**src/rtl/fpu_pkg.sv**
```systemverilog
// Shared op indices, width defaults and FSM state type for the FP dispatch controller.
package fpu_pkg;
  localparam int FPU_NUM_UNITS = 9;
  localparam int FPU_DATA_W    = 32;
  localparam int FPU_CMP_W     = 6;
  localparam int FPU_TIMEOUT   = 255;

  localparam int FPU_ADD  = 0;
  localparam int FPU_SUB  = 1;
  localparam int FPU_MUL  = 2;
  localparam int FPU_DIV  = 3;
  localparam int FPU_SQRT = 4;
  localparam int FPU_ABS  = 5;
  localparam int FPU_CMP  = 6;
  localparam int FPU_FTOI = 7;
  localparam int FPU_ITOF = 8;

  typedef enum logic [1:0] {
    IDLE  = 2'd0,
    ISSUE = 2'd1,
    WAIT  = 2'd2,
    HOLD  = 2'd3
  } fpu_state_e;
endpackage

```
**src/rtl/fpu_watchdog.sv**
```systemverilog
// Cycle watchdog plus per-unit drain flags that swallow one late result after a timeout.
module fpu_watchdog
  import fpu_pkg::*;
#(
  parameter int NUM_UNITS = FPU_NUM_UNITS,
  parameter int TIMEOUT   = FPU_TIMEOUT
) (
  input  logic                 clk,
  input  logic                 rstn,
  input  logic                 start,
  input  logic                 active,
  input  logic                 fire,
  input  logic [NUM_UNITS-1:0] fire_onehot,
  input  logic [NUM_UNITS-1:0] unit_res_valid,
  output logic                 expired,
  output logic [NUM_UNITS-1:0] drain
);
  localparam int CNT_W = $clog2(TIMEOUT + 1);

  logic [CNT_W-1:0]     cnt_q, cnt_d;
  logic [NUM_UNITS-1:0] drain_q, drain_d;

  // Expiry is flagged one count early so the timeout edge lands TIMEOUT cycles after issue.
  assign expired = (cnt_q == CNT_W'(TIMEOUT - 1));
  assign drain   = drain_q;

  always_comb begin
    cnt_d = cnt_q;
    if (start) begin
      cnt_d = '0;
    end else if (active && !expired) begin
      cnt_d = cnt_q + CNT_W'(1);
    end
    drain_d = drain_q & ~unit_res_valid;
    if (fire) begin
      drain_d = drain_d | fire_onehot;
    end
  end

  always_ff @(posedge clk or negedge rstn) begin
    if (!rstn) begin
      cnt_q   <= '0;
      drain_q <= '0;
    end else begin
      cnt_q   <= cnt_d;
      drain_q <= drain_d;
    end
  end
endmodule

```
**src/rtl/fpu_dispatch.sv**
```systemverilog
// Single-outstanding issue/return controller between the FP execute stage and NUM_UNITS FP units.
// Define FPU_TIMEOUT_EN to add the watchdog and drain logic (fpu_watchdog).
module fpu_dispatch
  import fpu_pkg::*;
#(
  parameter int NUM_UNITS = FPU_NUM_UNITS,
  parameter int DATA_W    = FPU_DATA_W,
  parameter int OP_W      = $clog2(NUM_UNITS),
  parameter int CMP_W     = FPU_CMP_W,
  parameter int TIMEOUT   = FPU_TIMEOUT
) (
  input  logic                        clk,
  input  logic                        rstn,
  input  logic                        req_valid,
  output logic                        req_ready,
  input  logic [OP_W-1:0]             req_op,
  input  logic [DATA_W-1:0]           req_a,
  input  logic [DATA_W-1:0]           req_b,
  input  logic [CMP_W-1:0]            req_c,
  output logic [DATA_W-1:0]           unit_a,
  output logic [DATA_W-1:0]           unit_b,
  output logic [CMP_W-1:0]            unit_c,
  output logic [NUM_UNITS-1:0]        unit_in_valid,
  input  logic [NUM_UNITS-1:0]        unit_in_ready,
  input  logic [NUM_UNITS*DATA_W-1:0] unit_res_data,
  input  logic [NUM_UNITS-1:0]        unit_res_valid,
  output logic                        res_valid,
  input  logic                        res_ready,
  output logic [DATA_W-1:0]           res_data,
  output logic                        res_err,
  output logic [1:0]                  dbg_state
);
  // All ports use valid/ready: a transfer happens on a rising edge where both are 1;
  // a producer holds valid and payload stable until that edge. unit_res_valid is a bare pulse.
  fpu_state_e           state_q, state_d;
  logic [OP_W-1:0]      op_q, op_d;
  logic [DATA_W-1:0]    a_q, a_d, b_q, b_d, res_data_q, res_data_d;
  logic [CMP_W-1:0]     c_q, c_d;
  logic [NUM_UNITS-1:0] in_valid_q, in_valid_d;
  logic                 res_err_q, res_err_d;
  logic [NUM_UNITS-1:0] req_onehot, op_onehot, drain;
  logic [DATA_W-1:0]    sel_data;
  logic                 sel_ready, sel_res_valid, req_legal;
  logic                 accept, start, fire, expired;

  always_comb begin
    req_onehot    = '0;
    op_onehot     = '0;
    sel_data      = '0;
    sel_ready     = 1'b0;
    sel_res_valid = 1'b0;
    for (int i = 0; i < NUM_UNITS; i++) begin
      if (req_op == OP_W'(i)) req_onehot[i] = 1'b1;
      if (op_q == OP_W'(i)) begin
        op_onehot[i]  = 1'b1;
        sel_ready     = unit_in_ready[i];
        sel_res_valid = unit_res_valid[i];
        sel_data      = unit_res_data[i*DATA_W +: DATA_W];
      end
    end
  end

  assign req_legal = |req_onehot;
  // A legal op aimed at a unit still draining a stale result must wait in IDLE.
  assign req_ready = (state_q == IDLE) && !(|(req_onehot & drain));
  assign accept    = req_valid && req_ready;

  always_comb begin
    state_d    = state_q;
    op_d       = op_q;
    a_d        = a_q;
    b_d        = b_q;
    c_d        = c_q;
    in_valid_d = in_valid_q;
    res_data_d = res_data_q;
    res_err_d  = res_err_q;
    start      = 1'b0;
    fire       = 1'b0;
    case (state_q)
      IDLE: begin
        if (accept) begin
          start = 1'b1;
          if (req_legal) begin
            op_d       = req_op;
            a_d        = req_a;
            b_d        = req_b;
            c_d        = req_c;
            in_valid_d = req_onehot;
            state_d    = ISSUE;
          end else begin
            res_err_d  = 1'b1;
            res_data_d = '0;
            state_d    = HOLD;
          end
        end
      end
      ISSUE: begin
        if (sel_ready) begin
          in_valid_d = '0;
          if (sel_res_valid) begin
            res_data_d = sel_data;
            res_err_d  = 1'b0;
            state_d    = HOLD;
          end else begin
            state_d = WAIT;
          end
        end else if (expired) begin
          fire       = 1'b1;
          in_valid_d = '0;
          res_err_d  = 1'b1;
          res_data_d = '0;
          state_d    = HOLD;
        end
      end
      WAIT: begin
        if (sel_res_valid) begin
          res_data_d = sel_data;
          res_err_d  = 1'b0;
          state_d    = HOLD;
        end else if (expired) begin
          fire       = 1'b1;
          res_err_d  = 1'b1;
          res_data_d = '0;
          state_d    = HOLD;
        end
      end
      HOLD: begin
        if (res_ready) begin
          res_err_d = 1'b0;
          state_d   = IDLE;
        end
      end
      default: state_d = IDLE;
    endcase
  end

  always_ff @(posedge clk or negedge rstn) begin
    if (!rstn) begin
      state_q    <= IDLE;
      op_q       <= '0;
      a_q        <= '0;
      b_q        <= '0;
      c_q        <= '0;
      in_valid_q <= '0;
      res_data_q <= '0;
      res_err_q  <= 1'b0;
    end else begin
      state_q    <= state_d;
      op_q       <= op_d;
      a_q        <= a_d;
      b_q        <= b_d;
      c_q        <= c_d;
      in_valid_q <= in_valid_d;
      res_data_q <= res_data_d;
      res_err_q  <= res_err_d;
    end
  end

`ifdef FPU_TIMEOUT_EN
  logic wd_active;
  assign wd_active = (state_q == ISSUE) || (state_q == WAIT);

  fpu_watchdog #(
    .NUM_UNITS(NUM_UNITS),
    .TIMEOUT  (TIMEOUT)
  ) u_watchdog (
    .clk           (clk),
    .rstn          (rstn),
    .start         (start),
    .active        (wd_active),
    .fire          (fire),
    .fire_onehot   (op_onehot),
    .unit_res_valid(unit_res_valid),
    .expired       (expired),
    .drain         (drain)
  );
`else
  logic unused_wd;
  assign expired   = 1'b0;
  assign drain     = '0;
  assign unused_wd = ^{fire, start, op_onehot, TIMEOUT};
`endif

  assign unit_a        = a_q;
  assign unit_b        = b_q;
  assign unit_c        = c_q;
  assign unit_in_valid = in_valid_q;
  assign res_valid     = (state_q == HOLD);
  assign res_data      = res_data_q;
  assign res_err       = res_err_q;
  assign dbg_state     = state_q;
endmodule

```
**config.mk**
```make
export PLATFORM = asap7
export DESIGN_NAME = fpu_dispatch
export DESIGN_NICKNAME = d
export VERILOG_FILES = /design/src/rtl/fpu_pkg.sv /design/src/rtl/fpu_watchdog.sv /design/src/rtl/fpu_dispatch.sv
export SDC_FILE = /design/constraint.sdc
export NUM_CORES = 1
export LEC_CHECK = 0
export BUFFER_PORTS_ARGS = -buffer_cell BUFx3_ASAP7_75t_R
export CAP_MARGIN = 20
export CELL_PAD_IN_SITES_DETAIL_PLACEMENT = 2
export CELL_PAD_IN_SITES_GLOBAL_PLACEMENT = 2
export CORE_MARGIN = 2
export CORE_UTILIZATION = 27
export CORNER = TC
export CTS_CLUSTER_DIAMETER = 30
export DETAILED_ROUTE_END_ITERATION = 8
export PLACE_DENSITY_LB_ADDON = 0.1
export SYNTH_ARGS = -nofsm -noshare
export SYNTH_HDL_FRONTEND = slang
export SYNTH_SLANG_ARGS = --single-unit
```
**constraint.sdc**
```tcl
# times in ps, capacitances in fF
create_clock -name clk -period 420 [get_ports clk]
set_clock_uncertainty 5 [all_clocks]
set_input_delay 84 -clock clk [delete_from_list [all_inputs] [get_ports clk]]
set_output_delay 84 -clock clk [all_outputs]
set_load 2 [all_outputs]
```
**asap7_excerpts/config.mk**
```make
# From asap7/config.mk (excerpt)
# The design's config.mk overrides what is set with ?=.
export DONT_USE_CELLS          = *x1p*_ASAP7* *xp*_ASAP7*
export DONT_USE_CELLS          += SDF* ICG*
export MIN_ROUTING_LAYER       ?= M2
export MIN_CLK_ROUTING_LAYER   ?= M4
export MAX_ROUTING_LAYER       ?= M7
```
**asap7_excerpts/tech.lef**
```lef
# From asap7/lef/asap7_tech_1x_201209.lef (excerpt)
LAYER M1
  TYPE ROUTING ;
  DIRECTION VERTICAL ;
  PITCH 0.036 ;
  WIDTH 0.018 ;
END M1
LAYER M2
  TYPE ROUTING ;
  DIRECTION HORIZONTAL ;
  WIDTH 0.018 ;
  PITCH 0.045 0.036 ;
END M2
LAYER M3
  TYPE ROUTING ;
  DIRECTION VERTICAL ;
  PITCH 0.036 ;
  WIDTH 0.018 ;
END M3
LAYER M4
  TYPE ROUTING ;
  DIRECTION HORIZONTAL ;
  PITCH 0.048 ;
  WIDTH 0.024 ;
END M4
LAYER M5
  TYPE ROUTING ;
  DIRECTION VERTICAL ;
  PITCH 0.048 ;
  WIDTH 0.024 ;
END M5
LAYER M6
  TYPE ROUTING ;
  DIRECTION HORIZONTAL ;
  PITCH 0.064 ;
  WIDTH 0.032 ;
END M6
LAYER M7
  TYPE ROUTING ;
  DIRECTION VERTICAL ;
  PITCH 0.064 ;
  WIDTH 0.032 ;
  TYPE ROUTING ;
  DIRECTION VERTICAL ;
END M7
# From asap7/lef/asap7sc7p5t_28_R_1x_220121a.lef (excerpt)
SITE asap7sc7p5t
  CLASS CORE ;
  SIZE 0.054 BY 0.270 ;
END asap7sc7p5t
```
**asap7_excerpts/setRC.tcl**
```tcl
# From asap7/setRC.tcl (excerpt)
# kohm/um and fF/um, for estimates until the routed wires are extracted.
set_layer_rc -layer M2 -resistance 4.62311E-02 -capacitance 1.84542E-01
set_layer_rc -layer M3 -resistance 3.63251E-02 -capacitance 1.53955E-01
set_layer_rc -layer M4 -resistance 2.03083E-02 -capacitance 1.89434E-01
set_layer_rc -layer M5 -resistance 1.93005E-02 -capacitance 1.71593E-01
set_layer_rc -layer M6 -resistance 1.18619E-02 -capacitance 1.76146E-01
set_layer_rc -layer M7 -resistance 1.25311E-02 -capacitance 1.47030E-01
set_wire_rc -signal -resistance 3.23151E-02 -capacitance 1.73323E-01
set_wire_rc -clock -resistance 5.13971E-02 -capacitance 1.44549E-01
```
**asap7_excerpts/cells.lib**
```liberty
/* Excerpt of the cell library that the flow read, with its values unchanged. Cells: for some kinds
   of gate, the type with the most instances after synthesis of run 1. Some cells of the worst setup
   path after layout of run 1 are included. Some of that path's arcs have their delay table, with
   only the index points near the path's slews and loads. Of an arc's conditions, only those that
   set its delay on the path are kept. Units and nominal conditions, the same in each file, are
   given once. Everything else is left out. */
/* asap7/lib/NLDM/asap7sc7p5t_AO_RVT_TT_nldm_211120.lib.gz */
library (asap7sc7p5t_AO_RVT_TT_nldm_211120) {
  delay_model : table_lookup;
  capacitive_load_unit (1,ff);
  leakage_power_unit : "1pW";
  time_unit : "1ps";
  voltage_unit : "1V";
  nom_temperature : 25;
  nom_voltage : 0.7;
  operating_conditions (PVT_0P7V_25C) {
    process : 1;
    temperature : 25;
    voltage : 0.7;
  }
  lu_table_template (delay_template_7x7_x1) {
    variable_1 : input_net_transition;
    variable_2 : total_output_net_capacitance;
  }
  cell (AO21x1_ASAP7_75t_R) {
    area : 0.08748;
    leakage_power () {
      value : 121.333;
    }
    pin (Y) {
      direction : output;
      function : "(A1 * A2) + (B)";
    }
    pin (A1) {
      direction : input;
      capacitance : 0.556025;
    }
    pin (A2) {
      direction : input;
      capacitance : 0.57002;
    }
    pin (B) {
      direction : input;
      capacitance : 0.570737;
    }
  }
  cell (AO32x1_ASAP7_75t_R) {
    area : 0.11664;
    pin (Y) {
      direction : output;
      function : "(A1 * A2 * A3) + (B1 * B2)";
      timing () {
        related_pin : "A3";
        timing_sense : positive_unate;
        timing_type : combinational;
        when : "(A1 * A2 * B1 * !B2)";
        cell_fall (delay_template_7x7_x1) {
          index_1 ("20, 40, 80");
          index_2 ("0.72, 1.44, 2.88");
          values ( \
            "33.9202, 37.3671, 43.119", \
            "39.0819, 42.5311, 48.2796", \
            "47.4396, 51.0664, 56.99" \
          );
        }
      }
    }
    pin (A1) {
      direction : input;
      capacitance : 0.502399;
    }
    pin (A2) {
      direction : input;
      capacitance : 0.416872;
    }
    pin (A3) {
      direction : input;
      capacitance : 0.465327;
    }
    pin (B1) {
      direction : input;
      capacitance : 0.443051;
    }
    pin (B2) {
      direction : input;
      capacitance : 0.401133;
    }
  }
}
/* asap7/lib/NLDM/asap7sc7p5t_INVBUF_RVT_TT_nldm_220122.lib.gz */
library (asap7sc7p5t_INVBUF_RVT_TT_nldm_211120) {
  cell (BUFx2_ASAP7_75t_R) {
    area : 0.0729;
    leakage_power () {
      value : 136.426;
    }
    pin (Y) {
      direction : output;
      function : "A";
    }
    pin (A) {
      direction : input;
      capacitance : 0.534279;
    }
  }
  cell (INVx1_ASAP7_75t_R) {
    area : 0.04374;
    leakage_power () {
      value : 51.1588;
    }
    pin (Y) {
      direction : output;
      function : "!A";
    }
    pin (A) {
      direction : input;
      capacitance : 0.619928;
    }
  }
}
/* asap7/lib/NLDM/asap7sc7p5t_OA_RVT_TT_nldm_211120.lib.gz */
library (asap7sc7p5t_OA_RVT_TT_nldm_211120) {
  lu_table_template (delay_template_7x7_x1) {
    variable_1 : input_net_transition;
    variable_2 : total_output_net_capacitance;
  }
  cell (OA31x2_ASAP7_75t_R) {
    area : 0.2187;
    pin (Y) {
      direction : output;
      function : "(A1 * B1) + (A2 * B1) + (A3 * B1)";
      timing () {
        related_pin : "A2";
        timing_sense : positive_unate;
        timing_type : combinational;
        cell_fall (delay_template_7x7_x1) {
          index_1 ("5, 10, 20, 40");
          index_2 ("5.76, 11.52");
          values ( \
            "33.2223, 43.3757", \
            "34.4989, 44.6473", \
            "36.9496, 47.092", \
            "41.3343, 51.5151" \
          );
        }
      }
    }
    pin (A1) {
      direction : input;
      capacitance : 0.881756;
    }
    pin (A2) {
      direction : input;
      capacitance : 0.886317;
    }
    pin (A3) {
      direction : input;
      capacitance : 1.06364;
    }
    pin (B1) {
      direction : input;
      capacitance : 0.5018;
    }
  }
}
/* asap7/lib/NLDM/asap7sc7p5t_SEQ_RVT_TT_nldm_220123.lib */
library (asap7sc7p5t_SEQ_RVT_TT_nldm_220123) {
  lu_table_template (delay_template_7x7) {
    variable_1 : input_net_transition;
    variable_2 : total_output_net_capacitance;
  }
  cell (DFFASRHQNx1_ASAP7_75t_R) {
    area : 0.37908;
    leakage_power () {
      value : 288.555;
    }
    pin (QN) {
      direction : output;
      function : "IQN";
      timing () {
        related_pin : "CLK";
        timing_sense : non_unate;
        timing_type : rising_edge;
        cell_rise (delay_template_7x7) {
          index_1 ("10, 20, 40");
          index_2 ("5.76, 11.52");
          values ( \
            "80.8384, 105.117", \
            "84.197, 108.496", \
            "89.7751, 114.05" \
          );
        }
      }
    }
    pin (CLK) {
      direction : input;
      capacitance : 0.462899;
    }
    pin (D) {
      direction : input;
      capacitance : 0.561679;
    }
    pin (RESETN) {
      direction : input;
      capacitance : 0.73979;
    }
    pin (SETN) {
      direction : input;
      capacitance : 1.07945;
    }
    ff (IQN,IQNN) {
      clear : "!SETN";
      clocked_on : "CLK";
      next_state : "!D";
      preset : "!RESETN";
    }
  }
}
/* asap7/lib/NLDM/asap7sc7p5t_SIMPLE_RVT_TT_nldm_211120.lib.gz */
library (asap7sc7p5t_SIMPLE_RVT_TT_nldm_211120) {
  lu_table_template (delay_template_7x7_x1) {
    variable_1 : input_net_transition;
    variable_2 : total_output_net_capacitance;
  }
  cell (AND2x4_ASAP7_75t_R) {
    area : 0.1458;
    pin (Y) {
      direction : output;
      function : "(A * B)";
      timing () {
        related_pin : "B";
        timing_sense : positive_unate;
        timing_type : combinational;
        cell_fall (delay_template_7x7_x1) {
          index_1 ("10, 20, 40, 80");
          index_2 ("23.04, 46.08");
          values ( \
            "37.9827, 56.8738", \
            "41.4438, 60.4536", \
            "48.0821, 66.9339", \
            "57.5061, 76.3985" \
          );
        }
      }
    }
    pin (A) {
      direction : input;
      capacitance : 1.02282;
    }
    pin (B) {
      direction : input;
      capacitance : 0.986417;
    }
  }
  cell (NOR2x1_ASAP7_75t_R) {
    area : 0.08748;
    leakage_power () {
      value : 82.0628;
    }
    pin (Y) {
      direction : output;
      function : "(!A * !B)";
    }
    pin (A) {
      direction : input;
      capacitance : 1.00136;
    }
    pin (B) {
      direction : input;
      capacitance : 1.01718;
    }
  }
}
```
# Word level (Yosys, flattened, before mapping)
# Cells that the tools add are included.
[word_totals]
register_bits = 118
word_cells = 103
[op_classes]
eq_ne = 25
mux = 58
n_reduce_logical = 12
[op_table]
columns = ["op", "n"]
rows = [
  ["$mux 32", 13],
  ["$pmux 32 s3", 1],
  ["$mux 1", 33],
  ["$eq 4x3->1 const B", 8],
  ["$mux 9", 3],
  ["$pmux 9 s2", 1],
  ["$eq 4x2->1 const B", 4],
  ["$reduce_and 4->1", 4],
  ["$mux 2", 5],
  ["$ne 2x2->1 const B", 5],
  ["$reduce_or 9->1", 1],
  ["$eq 4x1->1 const B", 2],
  ["$eq 4x4->1 const B", 2],
  ["$logic_not 4->1", 2],
  ["$pmux 2 s4", 1],
  ["$eq 2x2->1 const B", 2],
  ["$pmux 1 s4", 1],
  ["$reduce_and 3->1", 1],
  ["$reduce_bool 3->1", 1],
  ["$eq 2x1->1 const B", 1],
  ["$logic_not 2->1", 1],
  ["$ne 2x1->1 const B", 1],
  ["$reduce_bool 2->1", 1],
  ["$logic_and 1x1->1", 1],
]

# Logic depth before layout (Yosys ltp)
# Gate-level depths: netlist of run 1.
[logic_depth]
word_depth = 13
ltp_mapped = 11
mapped_depth_nobuf = 6

# Least setup slack after synthesis of run 1
# No wires, ideal clock.
[synth_path]
path_kind = "input port to flip-flop"
from = "input port req_op[1]"
to = "register res_data_q[10], in the netlist res_data[10]"
setup_ps = 28.4
arrival_ps = 332.3
t_required_ps = 386.6
slack_ps = 54.3
cell_stages = 10
path_buffers = 4
cell_sequence = "BUFx3 OR3x1 AO21x1 BUFx6f OA211x2 OA31x2 AND2x4 BUFx12f BUFx12f OAI22x1"
[synth_between]
elab_chain_len = 5
[synth_lines]
columns = ["element", "line_no", "rtl"]
rows = [
  ["start, declared", "fpu_dispatch.sv:16", "input logic [OP_W-1:0] req_op,"],
  ["$eq 4x1->1 (tied with other cells)", "fpu_dispatch.sv:53", "if (req_op == OP_W'(i)) req_onehot[i] = 1'b1;"],
  ["$mux 1", "fpu_dispatch.sv:53", ""],
  ["$reduce_or 9->1 *", "fpu_dispatch.sv:63", "assign req_legal = |req_onehot;"],
  ["$ne 2x2->1 (no line) *", "--", ""],
  ["$reduce_and 4->1 (no line) *", "--", ""],
  ["end signal, assigned", "fpu_dispatch.sv:154", "res_data_q <= res_data_d;"],
  ["end, declared", "fpu_dispatch.sv:37", "logic [DATA_W-1:0] a_q, a_d, b_q, b_d, res_data_q, res_data_d;"],
]
# Mark *: on every way between the ends. The rest lies on a longest branch, timed or not.
# A chain may end at the register's enable or synchronous reset.

# Worst setup path in the final report of run 1
[layout_path]
from = "register op_q[0]"
to = "register res_data_q[1], in the netlist res_data[1]"
[layout_between]
elab_chain_len = 13
[layout_lines]
columns = ["element", "line_no", "rtl"]
rows = [
  ["start, declared", "fpu_dispatch.sv:36", "logic [OP_W-1:0] op_q, op_d;"],
  ["start signal, assigned", "fpu_dispatch.sv:149", "op_q <= op_d;"],
  ["$logic_not 4->1", "fpu_dispatch.sv:54", "if (op_q == OP_W'(i)) begin"],
  ["$mux 32 or $mux 1 (tied branches) (9 in a row)", "fpu_dispatch.sv:54", ""],
  ["$mux 32", "fpu_dispatch.sv:100, fpu_dispatch.sv:116", ""],
  ["$mux 32", "fpu_dispatch.sv:98", "if (sel_ready) begin"],
  ["$pmux 32 s3", "fpu_dispatch.sv:79", "case (state_q)"],
]
# Several ways; a longest one is shown, not always the timed one. The select of a mux whose other input is x is not followed.

# Cells and area after synthesis of run 1, for the excerpt's cell types
[synth_cells_by_type]
columns = ["cell", "n", "total_area_um2"]
rows = [
  ["INVx1", 125, 5.468],
  ["DFFASRHQNx1", 118, 44.731],
  ["AO21x1", 80, 6.998],
  ["NOR2x1", 74, 6.474],
  ["AO32x1", 70, 8.165],
  ["BUFx2", 56, 4.082],
  ["OA31x2", 1, 0.219],
  ["AND2x4", 1, 0.146],
  ["types not in the excerpt (26)", 249, 31.828],
  ["total", 774, 108.111],
]

# Cell delays on the worst setup path of the routed design of run 1
# With extracted wires. A load is pins plus wire; the timer also models wire resistance, so a delay can differ from the table's value at that load.
[layout_path_start]
path_kind = "flip-flop to flip-flop"
launch_clk_at_ps = 84.9
[layout_arcs]
columns = ["cell", "arc", "edge_in_out", "input_wire_delay_ps", "in_slew_ps", "output_load_fF", "cell_delay_ps", "out_arrival_ps"]
rows = [
  ["DFFASRHQNx1", "CLK to QN", "rise to rise", 0.0, 14.5, 7.89, 90.5, 175.4],
  ["INVx1", "A to Y", "rise to fall", 0.5, 84.2, 7.50, 54.0, 230.0],
  ["AND2x2", "A to Y", "fall to fall", 0.7, 68.9, 10.26, 53.2, 283.8],
  ["AO32x1", "A3 to Y", "fall to fall", 0.6, 45.2, 1.69, 44.6, 329.0],
  ["OA31x2", "A2 to Y", "fall to fall", 0.1, 18.7, 6.20, 37.0, 366.1],
  ["AND2x4", "B to Y", "fall to fall", 0.9, 30.3, 36.35, 42.1, 409.0],
  ["OAI22x1", "A2 to Y", "fall to rise", 24.7, 104.4, 0.73, 27.3, 461.0],
]
[layout_path_end]
arrival_ps = 461.1
t_required_ps = 473.4
slack_ps = 12.3

==> results of run 1 <==
-- timing repair --
item,4_1_cts,5_1_grt
setup buffers,0,0
endpoints found under the setup margin,0,0
hold endpoints to repair,10,0
hold buffers,10,0
resized for setup,0,0
-- sequential cells by signal, indices dropped and copies added, names as in the netlist --
signal         count
res_data          32
unit_a            32
unit_b            32
unit_c             6
dbg_state          2
unit_in_valid      9
op_q               4
res_err            1
-- cells in the mapped netlist --
cell type and n:
NAND2x1 10, AND3x1 15, OAI22x1 27, BUFx3 2, AO22x1 1, AND2x2 11, BUFx6f 5, AOI22x1 1
AO21x1 80, OR5x1 6, AND4x1 9, OA211x2 3, BUFx2 56, XOR2x2 1, AO32x1 70, AOI221x1 26
OA31x2 1, TIEHIx1 1, AND2x4 1, AND5x1 3, NOR2x1 74, OR3x2 1, BUFx12f 5, INVx2 2
AOI21x1 1, OA21x2 17, OAI21x1 9, OR3x1 47, OR2x2 2, NAND3x2 1, INVx1 125, OR4x1 11
DFFASRHQNx1 118, AO222x2 32
-- placed cells by master, fill, tap and decap left out, types with 13 or more instances in the layout --
cell	count
AND3x1	15
INVx1	125
OR3x1	47
NOR2x1	74
OA21x2	17
AO32x1	70
AO222x2	32
BUFx2	13
TIEHIx1	118
AO21x1	80
BUFx10	20
DFFASRHQNx1	118
AOI221x1	26
BUFx3	522
OAI22x1	27
-- cell families after synthesis --
logic type | count (synthesis) | synth area share (%)
AOI/OAI and AO/OA | 268 | 31.2
xor gates and xnor gates | 1 | 0.148
buffers and inverters | 195 | 11.0
DFF | 118 | 41.4
other | 1 | 0.0405
and+or+nand+nor | 191 | 16.2
-- metal layers --
metal / share of wire (%) / routed length, um / vias up / GRT usage, %
M7: 0 / 0 / - / 0
M6: 0 / 0 / 0 / 0
M5: 14 / 760 / 6 / 9.26
M4: 17 / 883 / 382 / 9.34
M3: 37 / 1990 / 881 / 17.2
M2: 32 / 1700 / 5934 / 19.1
M1: - / - / 3959 / -
-- stage by stage --
| stage | cells | utilization (%) | hold slack, ps | total power (uW) | worst slack, ps |
|---|---|---|---|---|---|
| global placement | 1502 | 40.3 | 51.7 | 2270 | 30.0 |
| floorplan | 891 | - | 49.8 | 1840 | 54.3 |
| global route | 1543 | 41.8 | 2.26 | 2750 | 0.125 |
| CTS | 1543 | 41.8 | 0.129 | 2660 | 19.9 |
| detailed placement | 1502 | 40.3 | 51.8 | 2280 | 23.5 |
| finish | 1543 | 41.8 | 9.33 | 2630 | 12.3 |
-- path summary, 6_finish.rpt --
| check | endpoint | from | slack, ps | cells past startpoint |
|---|---|---|---|---|
| min in group asynchronous | unit_a[10]$_DFFE_PN0P_ | rstn | 13 | 1 |
| max in group asynchronous | unit_a[3]$_DFFE_PN0P_ | rstn | 281 | 2 |
| worst min-delay path | unit_a[17]$_DFFE_PN0P_ | req_a[17] | 9 | 2 |
| worst max-delay path | res_data[1]$_DFFE_PN0P_ | op_q[0]$_DFFE_PN0P_ | 12 | 6 |
| worst min register to register | unit_in_valid[4]$_DFFE_PN0P_ | unit_in_valid[4]$_DFFE_PN0P_ | 51 | 1 |
| worst max register to register | res_data[1]$_DFFE_PN0P_ | op_q[0]$_DFFE_PN0P_ | 12 | 6 |
-- where the power goes --
part           switching, uW  internal (uW)
Sequential               122            557
Combinational            821            759
Clock                    142            234
Total                   1090           1550
-- critical path, stage by stage (launching register included) --
cell	delay, ps
DFFASRHQNx1	91
INVx1	54
AND2x2	53
AO32x1	45
OA31x2	37
AND2x4	42
OAI22x1	27
-- cell type report --
cell class,instances,area [sq um]
clock buffer,26,4.75
sequential,118,44.7
timing repair buffer,543,48.0
tie,118,5.16
clock inverter,5,0.408
tap,146,4.26
fill,2531,228
multi-input combinational,460,51.5
inverter,127,5.58
==> results by group, run 1 <==
Place
  – Gp weighted congestion: 0.606
  – Area of placed instances: 158 sq um
  – Number of buffer cells added on primary ports: 499
  – HPWL after DPL: 4550 um

Power
  – Worst supply voltage drop on vdd: 0.00469 V
  – Power density relative to cell area: 16,000 mW/mm^2
  – Standby leakage power: 0.132 uW

Detailed routing
  – Number of detailed-routing iterations run before antenna repair: 4
  – DRT iter0 DRCs: 267
  – Drt via density: 7.23
  – Total length of routed wires: 5340 um
  – Post-detailed-route count of antenna-violating nets: 0
  – Total via count in the routed design: 11.2k
  – Final routed wire length divided by cell count: 3.46 um
  – Drc violations: 0

Yosys
  – Fraction of post-synthesis cell area in the top cell type by area: 41.4%
  – Library cell occupying the most area in the post-synthesis netlist: DFFASRHQNx1
  – Leading cell types by total area after synthesis: DFFASRHQNx1 (41%), AO32x1 (7.6%), AO21x1 (6.5%), NOR2x1 (6.0%), AO222x2 (5.2%)
  – Synth Area per Inst: 0.140 sq um
  – Number of standard cells after synthesis: 774
  – Total standard cell area after synthesis: 108 sq um
  – Sequential area share after synthesis: 41.4%
  – Number of warnings printed during yosys synthesis: 1
  – Post-synthesis register bit count: 118
  – Count of unique library cells instantiated by Yosys: 34

Cells and area
  – Synth-to-Final Area Change: 52.0%
  – Layout cell share with drive strength beyond 1: 46.2%
  – Layout Nets: 1,769
  – Antenna Diode Count: 0
  – Layout Cell Area excl Fill: 164 sq um

CTS
  – Clock transition at path regs: 15 ps
  – Maximum clock insertion buffer count: 2
  – Clock root buffer master: BUFx4
  – Clk sinks: 118
  – Insertion delay to the later sink of the worst-skew pair: 85 ps
  – Level count of the clock H-tree: 4
  – Clock buffers created by TritonCTS: 17
  – TritonCTS clock tree: built

Timing
  – Setup repair after global routing missed its margin: no
  – Final clock period utilization by the worst path: 97.1%
  – Highest attainable clock frequency: 2450 MHz
  – Headroom to the max-slew limit: 40.6%
  – Sum Neg Setup Slack: 0 ps
  – Count of endpoints failing setup in the final report: 0
  – Transition time at the pin with the least slew margin: 190 ps
  – Final Max Slew Viols: 0
  – Number of hold violations in the final report: 0
  – Minimum period implied by the final worst setup slack: 408 ps

Status
  – Status: completed

Setup path
  – Required time worst endpoint: 473 ps
  – CP arrival: 461 ps
  – Top fanout value on the critical path: 26
  – Setup crit end kind: flop
  – Critical Path Source Type: flop
  – Setup Crit Path Kind: reg2reg

Floorplan
  – IO Count: 500
  – Die H: 24.0 um
  – Effective utilization at floorplan: 27.5%
  – Die boundary width: 24.0 um
  – Die outline area: 576 sq um
  – Area of the placeable core: 393 sq um
  – Number of core rows: 73

Global route
  – Global-route wire length before repair: 7420 um
  – Pin count of the biggest net entering global routing: 48
  – Number of global-route vias before repair: 10.8k
  – Remaining global-route overflow: 0
  – Overall track demand over capacity in global routing: 10.8%

Flow run
  – Max-cap viol count: 0

Hold path
  – Kind of path behind the tightest hold check: in2reg
No activity file was read; power rests on OpenSTA's default activity.
==> run 2: changes to the inputs <==
--- a/config.mk
+++ b/config.mk
@@ -16,4 +16,5 @@
 export DETAILED_ROUTE_END_ITERATION = 8
 export PLACE_DENSITY_LB_ADDON = 0.1
+export SLEW_MARGIN = 20
 export SYNTH_ARGS = -nofsm -noshare
 export SYNTH_HDL_FRONTEND = slang
==> constraint.sdc (replaced) <==
# times in ps, capacitances in fF
create_clock -name clk -period 420 [get_ports clk]
set_clock_uncertainty 5 [all_clocks]
set_input_delay 63 -clock clk [delete_from_list [all_inputs] [get_ports clk]]
set_output_delay 63 -clock clk [all_outputs]
set_load 2 [all_outputs]
==> run 2 against run 1 <==
Maximum frequency grew 3.1%; design area rose by 4.8%; largest power group unchanged; sequential power up 1%; largest cell class is now non-clock buffers; sequential share of layout area shrank 1.3 points; combinational power rose by 4%; first-iteration DRC count up 8.2%; clock power decreased by 5.6%; cell count grew 7.5%; die area unchanged; critical path depth stayed put.
==> results by group, run 2 (synthesis gave the netlist of run 1 again) <==
Floorplan
  – Area of the placeable core: 393 sq um
  – Die H: 24.0 um
  – Number of core rows: 73
  – Effective utilization at floorplan: 27.5%
  – IO Count: 500
  – Die boundary width: 24.0 um
  – Die outline area: 576 sq um

Power
  – Standby leakage power: 0.139 uW
  – Power density relative to cell area: 15,600 mW/mm^2
  – Switching share of power: 41.5%
  – Clock network power share: 13.2%
  – Worst supply voltage drop on vdd: 0.00497 V
  – Internal power component: 1580 uW
  – Overall Power: 2700 uW
  – Sw power: 1120 uW
  – Part of the total power dissipated in combinational logic: 61.4%
  – Sequential share of power: 25.4%

Setup path
  – Setup Crit Path Kind: reg2reg
  – Required time worst endpoint: 474 ps
  – Top fanout value on the critical path: 26
  – Critical Path Source Type: flop
  – Setup crit end kind: flop
  – CP arrival: 449 ps

Cells and area
  – Layout cell share with drive strength beyond 1: 50.3%
  – Synth-to-Final Area Change: 59.4%
  – Final Core Density: 43.9%
  – Antenna Diode Count: 0
  – Top library cells by usage in the layout, fill and taps aside: BUFx3 (522), BUFx2 (128), INVx1 (125)
  – Most common cell after layout, fill and taps aside: BUFx3
  – Final instance count without filler cells: 1,658
  – Layout Nets: 1,883

Timing
  – Highest attainable clock frequency: 2530 MHz
  – Final worst-path setup slack: 24.7 ps
  – Headroom to the max-slew limit: 48.8%
  – Count of endpoints failing setup in the final report: 0
  – Transition time at the pin with the least slew margin: 164 ps
  – Setup repair after global routing missed its margin: no
  – Final Max Slew Viols: 0
  – Number of hold violations in the final report: 0
  – Minimum period implied by the final worst setup slack: 395 ps
  – Final clock period utilization by the worst path: 94.1%
  – Sum Neg Setup Slack: 0 ps

Place
  – Number of buffer cells added on primary ports: 499
  – Number of cells after detailed placement: 1,499
  – Gp weighted congestion: 0.595
  – Pre-CTS setup slack: 38.1 ps
  – HPWL after DPL: 4540 um

Detailed routing
  – Drc violations: 0
  – Detailed-routing wirelength on M2: 1770 um
  – Amount of wire on M3 after detailed routing: 2220 um
  – Final routed wire length divided by cell count: 3.34 um
  – Total via count in the routed design: 11.7k
  – M4 wire length: 883 um
  – Post-detailed-route count of antenna-violating nets: 0
  – DRT iter0 DRCs: 289
  – Total length of routed wires: 5550 um
  – Drt via density: 7.07
  – Number of detailed-routing iterations run before antenna repair: 4

Global route
  – Remaining global-route overflow: 0
  – Global-route wire length before repair: 7810 um
  – Overall track demand over capacity in global routing: 11.3%
  – Number of global-route vias before repair: 11.7k
  – Pin count of the biggest net entering global routing: 65

CTS
  – Clock root buffer master: BUFx4
  – TritonCTS clock tree: built
  – Insertion delay to the later sink of the worst-skew pair: 86 ps
  – Maximum clock insertion buffer count: 2
  – Clk sinks: 118
  – Post-CTS setup buffer count: 0
  – Clock transition at path regs: 16 ps
  – Level count of the clock H-tree: 4
  – Clock buffers created by TritonCTS: 17

Hold path
  – Kind of path behind the tightest hold check: in2reg

Status
  – Status: completed

Flow run
  – Max-cap viol count: 0
## run 2: metal layers
layer  track usage, %  up-vias
M1                  -     4188
M2               20.2     6213
M3               19.1      960
M4               9.27      365
M5               8.18        2
M6                  0        0
M7                  0        -
## run 2: metrics by stage
stage                     area (sq um)  hold slack, ps
final                              172            7.69
after global routing               172           0.412
after CTS                          172           0.108
after detailed placement           158            51.9
after global placement             158            52.1
after floorplan                    113            36.8
## run 2: final timing paths
path / start / endpoint / slack (ps) / cells after the start
max: op_q[2]$_DFFE_PN0P_ / res_data[2]$_DFFE_PN0P_ / 25 / 6
min: req_a[26] / unit_a[26]$_DFFE_PN0P_ / 8 / 3
max reg2reg: op_q[2]$_DFFE_PN0P_ / res_data[2]$_DFFE_PN0P_ / 25 / 6
min reg2reg: res_data[17]$_DFFE_PN0P_ / res_data[17]$_DFFE_PN0P_ / 52 / 1
max in group asynchronous: rstn / unit_b[11]$_DFFE_PN0P_ / 237 / 4
min in group asynchronous: rstn / unit_a[8]$_DFFE_PN0P_ / 14 / 3
## run 2: what timing repair did
action                                 4_1_cts  5_1_grt
hold buffers                               125        2
gates resized for setup                      0        0
endpoints found under the hold margin      139        2
## run 2: worst max-delay path, cell delays in order, from the launching register on
cell and delay [ps]:
DFFASRHQNx1 93, AND2x2 53, AND3x1 26, OR4x1 38, OR4x1 55, AND2x4 49, OAI22x1 26
## run 2: cell type report
type | instances | area, sq um
Clock buffer | 21 | 3.99
Clock inverter | 11 | 0.889
Fill cell | 2582 | 220
Inverter | 127 | 5.58
Multi-Input combinational cell | 460 | 51.5
Sequential cell | 118 | 44.7
Tap cell | 146 | 4.26
Tie cell | 118 | 5.16
Timing Repair Buffer | 657 | 56.2
## run 2: power by group through the flow
stage / Clock, uW / Sequential [uW] / Combinational (uW)
2_1_floorplan: 0 / 664 / 1180
3_3_place_gp: 0 / 687 / 1570
3_5_place_dp: 0 / 690 / 1580
4_1_cts: 361 / 685 / 1670
5_1_grt: 373 / 697 / 1750
6_report: 355 / 686 / 1650
==> run 3: changes to the inputs <==
- MAX_ROUTING_LAYER: unset -> M5
==> run 3 against run 2 <==
Sequential cell count unchanged; setup slack got worse by 3.0 ps; critical path depth unchanged; critical endpoint is now res_data[3]$_DFFE_PN0P_.
==> results by group, run 3 (synthesis gave the netlist of run 1 again) <==
Status
  – Status: completed

Floorplan
  – Die H: 24.0 um
  – Die outline area: 576 sq um
  – Die boundary width: 24.0 um
  – IO Count: 500
  – Area of the placeable core: 393 sq um
  – Effective utilization at floorplan: 27.5%
  – Number of core rows: 73

Place
  – Area of placed instances: 158 sq um
  – HPWL after DPL: 4580 um
  – Number of buffer cells added on primary ports: 499
  – Gp weighted congestion: 0.675

Timing
  – Headroom to the max-slew limit: 53.8%
  – Count of endpoints failing setup in the final report: 0
  – Final Max Slew Viols: 0
  – Minimum period implied by the final worst setup slack: 398 ps
  – Number of hold violations in the final report: 0
  – Worst slack on hold paths: 4.31 ps
  – Setup repair after global routing missed its margin: no
  – Sum Neg Setup Slack: 0 ps
  – Transition time at the pin with the least slew margin: 148 ps
  – Highest attainable clock frequency: 2510 MHz
  – Final clock period utilization by the worst path: 94.8%

CTS
  – Clock root buffer master: BUFx4
  – Clk sinks: 118
  – Insertion delay to the later sink of the worst-skew pair: 85 ps
  – Clock transition at path regs: 15 ps
  – TritonCTS clock tree: built
  – Maximum clock insertion buffer count: 2
  – Number of gates given a new drive strength after cts: 0
  – Level count of the clock H-tree: 4
  – Clock buffers created by TritonCTS: 17

Setup path
  – Top fanout value on the critical path: 26
  – Critical Path Source Type: flop
  – Setup Crit Path Kind: reg2reg
  – CP arrival: 452 ps
  – Required time worst endpoint: 473 ps
  – Setup crit end kind: flop
  – Number of cells traversed by the worst register-to-register path: 6

Power
  – Clock network power share: 14.2%
  – Part of the total power dissipated in combinational logic: 60.7%
  – Power density relative to cell area: 15,900 mW/mm^2
  – Switching share of power: 41.1%
  – Standby leakage power: 0.141 uW
  – Worst supply voltage drop on vdd: 0.00474 V
  – Sequential share of power: 25.0%
  – Internal power component: 1620 uW
  – Sw power: 1130 uW

Flow run
  – Max-cap viol count: 0

Global route
  – Overall track demand over capacity in global routing: 14.7%
  – Global-route wire length before repair: 7840 um
  – Remaining global-route overflow: 0
  – Number of global-route vias before repair: 11.6k
  – Pin count of the biggest net entering global routing: 45

Detailed routing
  – Drt via density: 7.11
  – Detailed-routing wirelength on M2: 1880 um
  – Total via count in the routed design: 11.8k
  – Final routed wire length divided by cell count: 3.36 um
  – DRT iter0 DRCs: 275
  – Total length of routed wires: 5580 um
  – M4 wire length: 783 um
  – Post-detailed-route count of antenna-violating nets: 0
  – Amount of wire on M3 after detailed routing: 2290 um
  – Number of detailed-routing iterations run before antenna repair: 4
  – Drc violations: 0

Cells and area
  – Layout Cell Area excl Fill: 173 sq um
  – Most common cell after layout, fill and taps aside: BUFx3
  – Layout cell share with drive strength beyond 1: 50.4%
  – Layout Nets: 1,885
  – Top library cells by usage in the layout, fill and taps aside: BUFx3 (522), BUFx2 (126), INVx1 (125)
  – Multi-input combinational cell area: 51.5 sq um
  – Count of fill cells added during filler insertion: 2,639
  – Synth-to-Final Area Change: 60.1%
  – Antenna Diode Count: 0
  – Sequential standard cell area: 44.7 sq um

Hold path
  – Cell count of the worst hold path: 3
  – Kind of path behind the tightest hold check: in2reg
[run 3: cell types whose count changed in the layout (fill, tap and decap cells not counted)]
| cell | before | now |
|---|---|---|
| BUFx10 | 19 | 21 |
| INVx4 | 4 | 2 |
| BUFx6f | 6 | 11 |
| INVx3 | 6 | 4 |
| BUFx2 | 128 | 126 |
| INVx6 | 0 | 1 |
[run 3: final timing paths]
check | startpoint | endpoint | slack, ps
worst min register to register | unit_in_valid[4]$_DFFE_PN0P_ | unit_in_valid[4]$_DFFE_PN0P_ | 51
max in group asynchronous | rstn | unit_b[26]$_DFFE_PN0P_ | 282
min in group asynchronous | rstn | unit_b[15]$_DFFE_PN0P_ | 14
worst max-delay path | op_q[0]$_DFFE_PN0P_ | res_data[3]$_DFFE_PN0P_ | 22
worst max register to register | op_q[0]$_DFFE_PN0P_ | res_data[3]$_DFFE_PN0P_ | 22
worst min-delay path | unit_res_data[106] | res_data[10]$_DFFE_PN0P_ | 4
[run 3: critical path, stage by stage, from the launching register on]
cell,delay [ps]
DFFASRHQNx1,85
INVx1,52
AND2x2,55
AO32x1,45
OA31x2,37
AND2x4,46
OAI22x1,26
[run 3: area by class of cell]
| cell class | instances | share of cell area, % |
|---|---|---|
| clock buffers | 24 | 2.74 |
| tie cells | 118 | 2.98 |
| clock inverters | 8 | 0.396 |
| inverters | 127 | 3.23 |
| repair buffers | 659 | 32.6 |
| well taps | 146 | 2.46 |
| flip-flops and latches | 118 | 25.8 |
| multi-input cells | 460 | 29.7 |
[run 3: layer usage]
metal | GRT usage [%] | part of all wire (%)
M3 | 20.0 | 41
M7 | - | 0
M4 | 8.02 | 14
M6 | - | 0
M5 | 7.29 | 11
M2 | 21.1 | 34
[run 3: timing repair]
action	in CTS	in global routing
setup buffers	0	0
endpoints found under the hold margin	135	0
hold buffers	126	0
[run 3: stage by stage]
step / power [uW] / instances / worst slack, ps / util [%]
2_1_floorplan: 1840 / 891 / 75.3 / -
3_3_place_gp: 2270 / 1502 / 35.6 / 40.3
3_5_place_dp: 2280 / 1502 / 32.4 / 40.3
4_1_cts: 2770 / 1660 / 27.7 / 44.1
5_1_grt: 2870 / 1660 / 7.74 / 44.1
6_report: 2750 / 1660 / 21.7 / 44.1
[run 3: power groups by stage]
stage,Clock [uW],Sequential [uW],Combinational [uW]
global placement,0,689,1580
finish,392,688,1670
CTS,397,687,1680
detailed placement,0,693,1590
floorplan,0,664,1180
global route,409,699,1760
